===== src/rtl/ternary_pkg.sv =====
// Shared ternary types for the register-file datapath: 2-bit trit encoding,
// trit constants and the R0/invalid-address test used by writeback.
package ternary_pkg;

   typedef logic [1:0] trit_t;

   localparam trit_t T_ZERO    = 2'b00;
   localparam trit_t T_POS_ONE = 2'b01;
   localparam trit_t T_NEG_ONE = 2'b10;

   localparam int unsigned WB_ADDR_TRITS = 2;

   function automatic logic trit_is_valid(input trit_t t);
      return t != 2'b11;
   endfunction

   // An address with any unencodable trit is folded onto R0 so it can never write.
   function automatic logic trit2_is_r0(input trit_t [WB_ADDR_TRITS-1:0] a);
      return !trit_is_valid(a[1]) || !trit_is_valid(a[0]) ||
             ((a[1] == T_ZERO) && (a[0] == T_ZERO));
   endfunction

endpackage


===== src/rtl/ternary_wb_fifo.sv =====
// Load-result queue for the writeback arbiter: synchronous FIFO of (addr, data)
// entries, exposing per-entry address/valid so hazards can be queried.
module ternary_wb_fifo
   import ternary_pkg::*;
#(
   parameter  int DEPTH      = 2,
   parameter  int TRIT_WIDTH = 27,
   localparam int CNT_W      = $clog2(DEPTH + 1)
) (
   input  logic                             clk,
   input  logic                             rst_n,
   input  logic                             i_push,
   input  trit_t [1:0]                      i_push_addr,
   input  trit_t [TRIT_WIDTH-1:0]           i_push_data,
   input  logic                             i_pop,
   output trit_t [1:0]                      o_head_addr,
   output trit_t [TRIT_WIDTH-1:0]           o_head_data,
   output logic  [CNT_W-1:0]                o_count,
   output logic                             o_full,
   output logic                             o_empty,
   output logic  [DEPTH-1:0]                o_entry_valid,
   output trit_t [DEPTH-1:0][1:0]           o_entry_addr
);

   localparam int PTR_W = (DEPTH > 1) ? $clog2(DEPTH) : 1;

   logic  [PTR_W-1:0]      r_wr_ptr;
   logic  [PTR_W-1:0]      r_rd_ptr;
   logic  [CNT_W-1:0]      r_count;
   logic  [DEPTH-1:0]      r_valid;
   trit_t [1:0]            r_mem_addr [DEPTH];
   trit_t [TRIT_WIDTH-1:0] r_mem_data [DEPTH];

   function automatic logic [PTR_W-1:0] ptr_inc(input logic [PTR_W-1:0] p);
      return (p == PTR_W'(DEPTH - 1)) ? '0 : p + 1'b1;
   endfunction

   always_ff @(posedge clk) begin
      if (!rst_n) begin
         r_wr_ptr <= '0;
         r_rd_ptr <= '0;
         r_count  <= '0;
         r_valid  <= '0;
      end else begin
         if (i_pop) begin
            r_rd_ptr           <= ptr_inc(r_rd_ptr);
            r_valid[r_rd_ptr]  <= 1'b0;
         end
         if (i_push) begin
            r_wr_ptr           <= ptr_inc(r_wr_ptr);
            r_valid[r_wr_ptr]  <= 1'b1;
         end
         case ({i_push, i_pop})
            2'b10:   r_count <= r_count + 1'b1;
            2'b01:   r_count <= r_count - 1'b1;
            default: r_count <= r_count;
         endcase
      end
   end

   // NOTE: storage carries no reset; r_valid and r_count gate every use of it.
   always_ff @(posedge clk) begin
      if (i_push) begin
         r_mem_addr[r_wr_ptr] <= i_push_addr;
         r_mem_data[r_wr_ptr] <= i_push_data;
      end
   end

   assign o_head_addr   = r_mem_addr[r_rd_ptr];
   assign o_head_data   = r_mem_data[r_rd_ptr];
   assign o_count       = r_count;
   assign o_full        = (r_count == CNT_W'(DEPTH));
   assign o_empty       = (r_count == '0);
   assign o_entry_valid = r_valid;

   always_comb begin
      for (int i = 0; i < DEPTH; i++) begin
         o_entry_addr[i] = r_mem_addr[i];
      end
   end

endmodule


===== src/rtl/ternary_writeback_arbiter.sv =====
// Writeback stage owning the ternary register file's single write port: merges
// the fixed-latency ALU path with queued load results, with anti-starvation.
module ternary_writeback_arbiter
   import ternary_pkg::*;
#(
   parameter  int TRIT_WIDTH   = 27,
   parameter  int DEPTH        = 2,
   parameter  int STARVE_LIMIT = 4,
   localparam int CNT_W        = $clog2(DEPTH + 1)
) (
   input  logic                   clk,
   input  logic                   rst_n,
   input  logic                   alu_valid,
   input  trit_t [1:0]            alu_rd_addr,
   input  trit_t [TRIT_WIDTH-1:0] alu_data,
   output logic                   alu_stall,
   input  logic                   mem_valid,
   output logic                   mem_ready,
   input  trit_t [1:0]            mem_rd_addr,
   input  trit_t [TRIT_WIDTH-1:0] mem_data,
   output logic                   rf_we,
   output trit_t [1:0]            rf_rd_addr,
   output trit_t [TRIT_WIDTH-1:0] rf_rd_data,
   input  trit_t [1:0]            hz_addr,
   output logic                   hz_pending,
   output logic  [CNT_W-1:0]      fifo_count
);

   localparam int SW = $clog2(STARVE_LIMIT + 1);

   logic                   r_alu_stall;
   logic [SW-1:0]          r_starve;

   logic                   w_fifo_full;
   logic                   w_fifo_empty;
   trit_t [1:0]            w_head_addr;
   trit_t [TRIT_WIDTH-1:0] w_head_data;
   logic  [DEPTH-1:0]      w_entry_valid;
   trit_t [DEPTH-1:0][1:0] w_entry_addr;
   logic                   w_push;
   logic                   w_pop;
   logic                   w_alu_grant;
   logic                   w_starve_hit;
   logic                   w_hz;

   ternary_wb_fifo #(
      .DEPTH      (DEPTH),
      .TRIT_WIDTH (TRIT_WIDTH)
   ) u_fifo (
      .clk           (clk),
      .rst_n         (rst_n),
      .i_push        (w_push),
      .i_push_addr   (mem_rd_addr),
      .i_push_data   (mem_data),
      .i_pop         (w_pop),
      .o_head_addr   (w_head_addr),
      .o_head_data   (w_head_data),
      .o_count       (fifo_count),
      .o_full        (w_fifo_full),
      .o_empty       (w_fifo_empty),
      .o_entry_valid (w_entry_valid),
      .o_entry_addr  (w_entry_addr)
   );

   // R0 loads complete the handshake but are dropped rather than queued.
   assign mem_ready    = rst_n && !w_fifo_full;
   assign w_push       = mem_valid && mem_ready && !trit2_is_r0(mem_rd_addr);
   assign w_alu_grant  = !r_alu_stall && alu_valid && !trit2_is_r0(alu_rd_addr);
   assign w_pop        = !w_alu_grant && !w_fifo_empty;
   assign w_starve_hit = w_alu_grant && !w_fifo_empty &&
                         (r_starve == SW'(STARVE_LIMIT - 1));
   assign alu_stall    = r_alu_stall;

   always_ff @(posedge clk) begin
      if (!rst_n) begin
         rf_we       <= 1'b0;
         rf_rd_addr  <= {T_ZERO, T_ZERO};
         rf_rd_data  <= {TRIT_WIDTH{T_ZERO}};
         r_alu_stall <= 1'b0;
         r_starve    <= '0;
      end else begin
         rf_we       <= w_alu_grant || w_pop;
         r_alu_stall <= w_starve_hit;
         if (w_alu_grant) begin
            rf_rd_addr <= alu_rd_addr;
            rf_rd_data <= alu_data;
         end else if (w_pop) begin
            rf_rd_addr <= w_head_addr;
            rf_rd_data <= w_head_data;
         end
         // Counter peaks at STARVE_LIMIT; the forced pop that follows clears it.
         if (w_pop || w_fifo_empty) begin
            r_starve <= '0;
         end else if (w_alu_grant) begin
            r_starve <= r_starve + 1'b1;
         end
      end
   end

   // NOTE: default assigned first so this combinational block cannot infer a latch.
   always_comb begin
      w_hz = 1'b0;
      for (int i = 0; i < DEPTH; i++) begin
         if (w_entry_valid[i] && (w_entry_addr[i] == hz_addr)) begin
            w_hz = 1'b1;
         end
      end
      if (trit2_is_r0(hz_addr)) begin
         w_hz = 1'b0;
      end
   end

   assign hz_pending = w_hz;

endmodule

===== config.mk =====
export PLATFORM = asap7
export DESIGN_NAME = ternary_writeback_arbiter
export DESIGN_NICKNAME = d
export VERILOG_FILES = /design/src/rtl/ternary_pkg.sv /design/src/rtl/ternary_wb_fifo.sv /design/src/rtl/ternary_writeback_arbiter.sv
export SDC_FILE = /design/constraint.sdc
export NUM_CORES = 1
export LEC_CHECK = 0
export BUFFER_PORTS_ARGS = -buffer_cell BUFx2_ASAP7_75t_R
export CAP_MARGIN = 20
export CORE_MARGIN = 2.5
export CORE_UTILIZATION = 55
export CORNER = BC
export CTS_BUF_LIST = BUFx8_ASAP7_75t_R
export DETAILED_ROUTE_END_ITERATION = 8
export GPL_TIMING_DRIVEN = 0
export PLACE_DENSITY = 0.86
export SYNTH_ARGS = -nofsm -noshare
export SYNTH_HDL_FRONTEND = slang
export SYNTH_SLANG_ARGS = --single-unit
export TNS_END_PERCENT = 10

===== constraint.sdc =====
# times in ps, capacitances in fF
create_clock -name clk -period 485 [get_ports clk]
set_clock_uncertainty 10 [all_clocks]
set_input_delay 48.5 -clock clk [delete_from_list [all_inputs] [get_ports clk]]
set_output_delay 48.5 -clock clk [all_outputs]
set_load 10 [all_outputs]

==> metrics.md, run 1 <==
| Metric | Value |
|---|---|
| Ratio of cells with drive above 1 in the final layout | 49.6% |
| Worst path arrival time | 201 ps |
| Max-cap violations | 0 |
| DRT antenna net count | 0 |
| Crit path max-delay cell type | DFFHQNx1 |
| Wirelength per Cell | 2.57 um |
| P per Cell Area | 13300 mW/mm^2 |
| Synth cell count leaders | 186 x DFFHQNx1, 123 x INVx1, 119 x OA211x2 |
| RSZ-0062 raised after global routing | false |
| Async set-reset flop share out of synthesis | 0% |
| Root Driver | BUFx8 |
| Comb power frac | 32.1% |
| Commonest register cell after synthesis | DFFHQNx1 |
| HP Class | primary input to flop |
| # hold bufs at CTS | 0 |
| CTS tree | done |
| Die width | 19.9 um |
| # clock sinks | 186 |
| Initial Util | 56.7% |
| Largest net degree at the start of global routing | 17 |
| First-pass GRT wire length | 4630 um |
| Net Switching | 0.587 mW |
| Nets | 1242 |
| Final setup vio count | 0 |
| Reg power frac | 46.7% |
| Slew HR | 75.5% |
| DRT Wirelength | 3180 um |
| Crit path max-delay family | flip-flops |
| GRT overflow | 0 |
| Setup Fix Bufs, Post-CTS | 0 |
| Clock Tree Buf Depth | 2 |
| HPWL after detailed placement | 2420 um |
| Area leader, netlist | DFFHQNx1 |
| Vias in the first global route | 8487 |
| Num rows | 54 |
| Worst-Skew Late Latency | 50 ps |
| Most common cell in the netlist | DFFHQNx1 |
| IO buf count | 186 |
| WP buf/inv | 1 |
| CTS buffer count | 17 |
| CP peak stage delay | 48 ps |
| Dpl cell area | 139 um^2 |
| Syn_area_per_cell | 0.134 um^2 |
| CP Launch Type | flop |
| Sequential fraction of the synthesis area | 44.2% |
| Design Power | 1.91 mW |
| Seq cells post-synth | 186 |
| Finished Cell Area | 144 um^2 |
| Syn_nets | 1037 |
| Pre-CTS WS | 234 ps |
| Final Critical Period | 260 ps |
| Top cells by area, synth | DFFHQNx1 44%, OA211x2 11%, NOR2x1 7.8% |
| Syn Inst Count | 913 |
| Slew Viols, Final | 0 |
| I/O pin cnt | 188 |
| Post-synth top area share | 44.2% |
| Final Hold Vio Count | 0 |
| PostCTS Resize Cnt | 0 |
| GP Congestion | 0.568 |
| Achievable frequency | 3.85 GHz |
| Post-Syn Area | 123 um^2 |
| DR iter-0 viols | 296 |
| Drt pass-1 iters | 4 |
| Total track usage | 9.42% |
| Antenna cells | 0 |
| Outcome | finished, final reports clean |
| Leak pwr | 87.9 nW |
| Die Span Y | 19.9 um |
| Worst Tran Pin Value | 78.5 ps |
| Ys Warns | 1 |
| M2 WL | 1140 um |
| Crit path max fanout | 3 |
| Clock Power Share | 21.2% |
| Post-route DRC | 0 |
| Max H-tree Level | 4 |
| CORE AREA | 217 um^2 |
| Die ar. | 398 um^2 |
| CP Capture Type | output port |
| Req. time, crit path | 427 ps |
| Final WS setup | 225 ps |
| Critical Path, Cell by Cell | XOR2x2, AND5x1, OA211x2, BUFx2 |
| Fin crit share | 53.5% |
| Area added between synthesis and finish | 17.1% |
| Routed wire length on M4 | 467 um |
| Internal cell power | 1.32 mW |
| Maximum VDD drop | 3780 uV |
| WL M3 | 1330 um |
| CTS clk-pin slew, worst paths | 17 ps |
| Fin Setup TNS | 0 ps |
| Vias per inst | 7.49 |
| Switching Share | 30.8% |
| Setup CP Type | flop to output port |
| Netlist cell types | 28 |
| Vias | 9274 |
[power by group through the flow]
stage / registers, mW / clock network (mW) / logic [mW]
3_5_place_dp: 0.909 / 0 / 0.611
5_1_grt: 0.898 / 0.420 / 0.636
6_report: 0.891 / 0.404 / 0.613
3_3_place_gp: 0.907 / 0 / 0.605
2_1_floorplan: 0.898 / 0 / 0.518
4_1_cts: 0.891 / 0.403 / 0.614
[flip-flops by register name (all words and copies together), names as in the netlist, named ones only]
| register | cells |
|---|---|
| rf_we | 1 |
| rf_rd_data | 54 |
| u_fifo.r_rd_ptr | 1 |
| u_fifo.r_wr_ptr | 1 |
| alu_stall | 1 |
| u_fifo.r_mem_addr | 8 |
| r_starve | 3 |
| u_fifo.r_mem_data | 108 |
| u_fifo.o_count | 2 |
| u_fifo.o_entry_valid | 2 |
| rf_rd_addr | 4 |
[cell usage in the layout (no fill, tap or decap), drive strengths merged]
cell type    n
AND2        63
INV        136
AND4         4
DFFHQN     186
AOI22        3
OR4          3
OA211      119
NAND2       13
NAND3        3
XOR2         9
BUF        285
NOR2       109
AO21       109
AND3         6
OAI21        5
XNOR2        1
OA21        12
AO33         1
AND5         4
OR3          2
AO221       57
[worst reg2reg max path: stages, from the launching register on]
cell and delay (ps):
DFFHQNx1 49, BUFx2 30, BUFx2 32, AND2x2 22, AO221x1 22, OA211x2 26, INVx1 6, OA211x2 19
[cell families after synthesis]
kind of cell    count (synthesis)  synth area share (%)
compound gates                306                  28.5
simple gates                  207                  15.1
flops                         186                  44.2
buf+inv                       204                  10.9
xor+xnor                       10                  1.31
[path summary, 6_finish.rpt]
| kind | slack, ps | endpoint | start | depth (start not counted) |
|---|---|---|---|---|
| hold / removal | 2 | u_fifo.r_mem_data[1][47]$_DFFE_PP_ | mem_data[47] | 2 |
| hold reg to reg | 29 | u_fifo.r_mem_addr[1][2]$_DFFE_PP_ | u_fifo.r_mem_addr[1][2]$_DFFE_PP_ | 1 |
| setup reg to reg | 264 | rf_rd_data[26]$_SDFFE_PN0P_ | flop | 7 |
| setup / recovery | 225 | hz_pending | u_fifo.r_mem_addr[1][1]$_DFFE_PP_ | 4 |
[final cells by class]
class                           instances  area (um^2)
Tap cell                              108         3.15
Fill cell                            1134         72.8
Buffer                                 80         7.92
Sequential cell                       186         54.2
Inverter                              124         5.47
Clock buffer                           19         3.32
Multi-Input combinational cell        523         55.1
Clock inverter                         12        0.933
Timing Repair Buffer                  186         13.6
[layer usage]
layer | vias to the layer above | GRT usage (%) | part of all wire (%)
M3 | 720 | 16.9 | 42
M6 | 0 | 0 | 0
M2 | 4887 | 20.4 | 36
M5 | 0 | 4.38 | 7.5
M7 | - | 0 | 0
M1 | 3537 | - | -
M4 | 130 | 4.90 | 15
[per-stage QoR]
step,hold slack (ps),util (%),instances
final,1.73,66.4,1238
after global routing,0.449,66.4,1238
after CTS,1.33,66.4,1238
after detailed placement,29.5,64.4,1207
after global placement,28.9,64.4,1207
after floorplan,27.0,-,913
(Power assumes the default switching activity.)
==> run 2, diff against run 1 <==
Settings changed: ABC_AREA set to 1, PLACE_DENSITY 0.86 to 0.85.
Clock period 485 ps to 250 ps, I/O delays scaled along.
==> run 2 against run 1 <==
Effect of this change:
- non-clock buffer count grew 238
- sequential cell count is the same
- via count grew 15%
- final cell count grew 27%
- area after synthesis grew 2.5%
- first-iteration DRC count shrank 23%
- synthesized cell count grew 8.7%
- register-to-register slack lost 250 ps
- die area grew 1.9%
- critical path type is now flop to flop
==> metrics.md, run 2 <==
| Metric | Value |
|---|---|
| Outcome | finished, final reports clean |
| IO buf count | 186 |
| Root Driver | BUFx8 |
| Post-synth top area share | 43.1% |
| Synth cell count leaders | 186 x DFFHQNx1, 169 x AO21x1, 138 x INVx1 |
| Largest Register | u_fifo.r_mem_data |
| Die width | 20.1 um |
| Largest regs | u_fifo.r_mem_data: 108 flops, rf_rd_data: 54 flops, u_fifo.r_mem_addr: 8 flops |
| Post-route DRC | 0 |
| CTS clk-pin slew, worst paths | 17 ps |
| Vias | 10664 |
| Final Critical Period | 241 ps |
| Req. time, crit path | 277 ps |
| Sequential fraction of the synthesis area | 43.1% |
| Ratio of cells with drive above 1 in the final layout | 43.4% |
| Total track usage | 10.1% |
| Non-Filler Instances | 1568 |
| Worst path arrival time | 267 ps |
| Maximum VDD drop | 7700 uV |
| RSZ-0062 raised after global routing | false |
| Inst Count DP | 1288 |
| Critical Path, Cell by Cell | AND2x2, NAND2x1, NOR2x2, NAND2x2, NAND2x2, INVx2, NAND2x2, BUFx4f, OAI22x1 |
| Filler cell count | 985 |
| Hold Path Stages | 4 |
| Leak pwr | 96.2 nW |
| Syn_nets | 1116 |
| Antenna cells | 0 |
| Final Hold Vio Count | 0 |
| Crit path max fanout | 10 |
| CP peak stage delay | 40 ps |
| CTS buffer count | 17 |
| HP Start | mem_data[12] |
| Netlist cell types | 27 |
| DRT antenna net count | 0 |
| Max H-tree Level | 4 |
| Crit path max-delay cell type | DFFHQNx1 |
| Num rows | 55 |
| Async set-reset flop share out of synthesis | 0% |
| Flop2flop setup slack | 9 ps |
| Fin crit share | 96.3% |
| Reg2Reg Capture Point | rf_rd_data[45]$_SDFFE_PN0P_ |
| Initial Util | 56.3% |
| Most common cell in the netlist | DFFHQNx1 |
| Nets | 1569 |
| GP Congestion | 0.551 |
| Final core occ | 74.3% |
| Wirelength per Cell | 2.23 um |
| P per Cell Area | 22900 mW/mm^2 |
| CORE AREA | 224 um^2 |
| Final setup vio count | 0 |
| Min Hold Slack | 1.82 ps |
| Slew Viols, Final | 0 |
| Origin of the critical flop-to-flop path | alu_stall$_SDFF_PN0_ |
| Area added between synthesis and finish | 32.1% |
| Post-Syn Area | 126 um^2 |
| Vias in the first global route | 10131 |
| Syn Inst Count | 992 |
| Min-Delay Endpoint | u_fifo.r_mem_data[0][12]$_DFFE_PP_ |
| Worst reg2reg path depth | 9 |
| Ys Warns | 1 |
| GRT overflow | 0 |
| I/O pin cnt | 188 |
| # clock sinks | 186 |
| Max-cap violations | 0 |
| DR iter-0 viols | 228 |
| Largest net degree at the start of global routing | 18 |
| Die Span Y | 20.1 um |
| Worst Tran Pin Value | 60.5 ps |
| Cell mode on critical path | NAND2x2 |
| Clock Tree Buf Depth | 2 |
| Top cells by area, synth | DFFHQNx1 43%, AO21x1 12%, OAI22x1 6.3% |
| CP Launch Type | flop |
| CP Capture Type | flop |
| Finished Cell Area | 166 um^2 |
| M2 WL | 1250 um |
| Setup CP Type | flop to flop |
| Die ar. | 405 um^2 |
| Max reg flops | 108 |
| DRT Wirelength | 3500 um |
| WL M3 | 1650 um |
| Syn_area_per_cell | 0.127 um^2 |
| Vias per inst | 6.80 |
| Routed wire length on M4 | 413 um |
| Commonest non-fill, non-tap cell in the layout | BUFx2 |
| Commonest register cell after synthesis | DFFHQNx1 |
| Area leader, netlist | DFFHQNx1 |
| HP Class | primary input to flop |
| Worst-Skew Late Latency | 50 ps |
| CTS tree | done |
| HPWL after detailed placement | 2380 um |
| Fin Setup TNS | 0 ps |
| First-pass GRT wire length | 5310 um |
| Achievable frequency | 4.16 GHz |
| Commonest cells after routing, fill and taps aside | 482 x BUFx2, 186 x DFFHQNx1, 169 x AO21x1, 139 x INVx1, 79 x NAND2x1 |
| Drt pass-1 iters | 4 |
| Seq cells post-synth | 186 |
| Slew HR | 81.1% |
| DR top layer | M5 |
| Dpl cell area | 143 um^2 |
==> run 2: timing repair <==
| item | in CTS | in global routing |
|---|---|---|
| hold endpoints to repair | 181 | 8 |
| pin swaps | 1 | 2 |
| setup endpoints to repair | 50 | 50 |
| setup buffers | 2 | 2 |
| hold buffers | 236 | 8 |
| gates resized for setup | 0 | 5 |
==> run 2: layer usage <==
metal,up-vias,global-route usage (%)
M1,4166,-
M2,5622,22.0
M3,749,20.1
M4,127,3.46
M5,0,3.72
M6,0,0
M7,-,0
==> run 2: how the worst max path moves through the flow <==
stage | startpoint | end | slack, ps | depth (start not counted)
CTS | alu_stall$_SDFF_PN0_ | rf_rd_data[45]$_SDFFE_PN0P_ | 8 | 9
finish | alu_stall$_SDFF_PN0_ | rf_rd_data[45]$_SDFFE_PN0P_ | 9 | 9
global placement | alu_stall$_SDFF_PN0_ | rf_rd_data[31]$_SDFFE_PN0P_ | -8 | 9
floorplan | u_fifo.o_count[1]$_SDFFE_PN0P_ | u_fifo.r_mem_data[1][24]$_DFFE_PP_ | 9 | 8
detailed placement | alu_rd_addr[0] | rf_rd_data[27]$_SDFFE_PN0P_ | -11 | 10
global route | alu_stall$_SDFF_PN0_ | rf_rd_data[26]$_SDFFE_PN0P_ | 1 | 9
==> run 2: cell type report <==
class | count | area [um^2] | share of cell area, %
inverter | 141 | 6.25 | 3.76
sequential | 186 | 54.2 | 32.6
timing repair buffer | 434 | 31.7 | 19.1
multi-input combinational | 595 | 59.7 | 35.9
clock inverter | 15 | 2.30 | 1.39
tap | 110 | 3.21 | 1.93
clock buffer | 17 | 2.97 | 1.79
buffer | 70 | 5.80 | 3.49
==> run 2: power by group <==
group	switching, mW	leakage (nW)	internal [mW]
registers	0.153	28.4	1.50
clock network	0.463	3.71	0.351
logic	0.720	64.0	0.612
total	1.34	96.2	2.47
==> run 2: kinds of logic (layout without fill, tap and decap cells) <==
logic type | count (synthesis) | after routing | share of synthesized area, %
buffers and inverters | 211 | 677 | 9.45
AND/OR/NAND/NOR | 222 | 222 | 16.0
XOR/XNOR | 9 | 9 | 1.15
flip-flops | 186 | 186 | 43.1
AO/OA/AOI/OAI | 364 | 364 | 30.3
==> run 2: worst max-delay path: cells and delay by family, from the launching register on <==
family,cells,cell delay (ps)
AOI/OAI and AO/OA,1,13
DFF,1,40
buffers and inverters,2,41
and+or+nand+nor,6,107
==> run 2: metrics by stage <==
step,worst slack [ps],power (mW)
floorplan,8.96,2.70
global placement,-7.78,2.90
detailed placement,-10.6,2.92
CTS,8.27,3.78
global route,1.39,3.89
finish,9.34,3.80
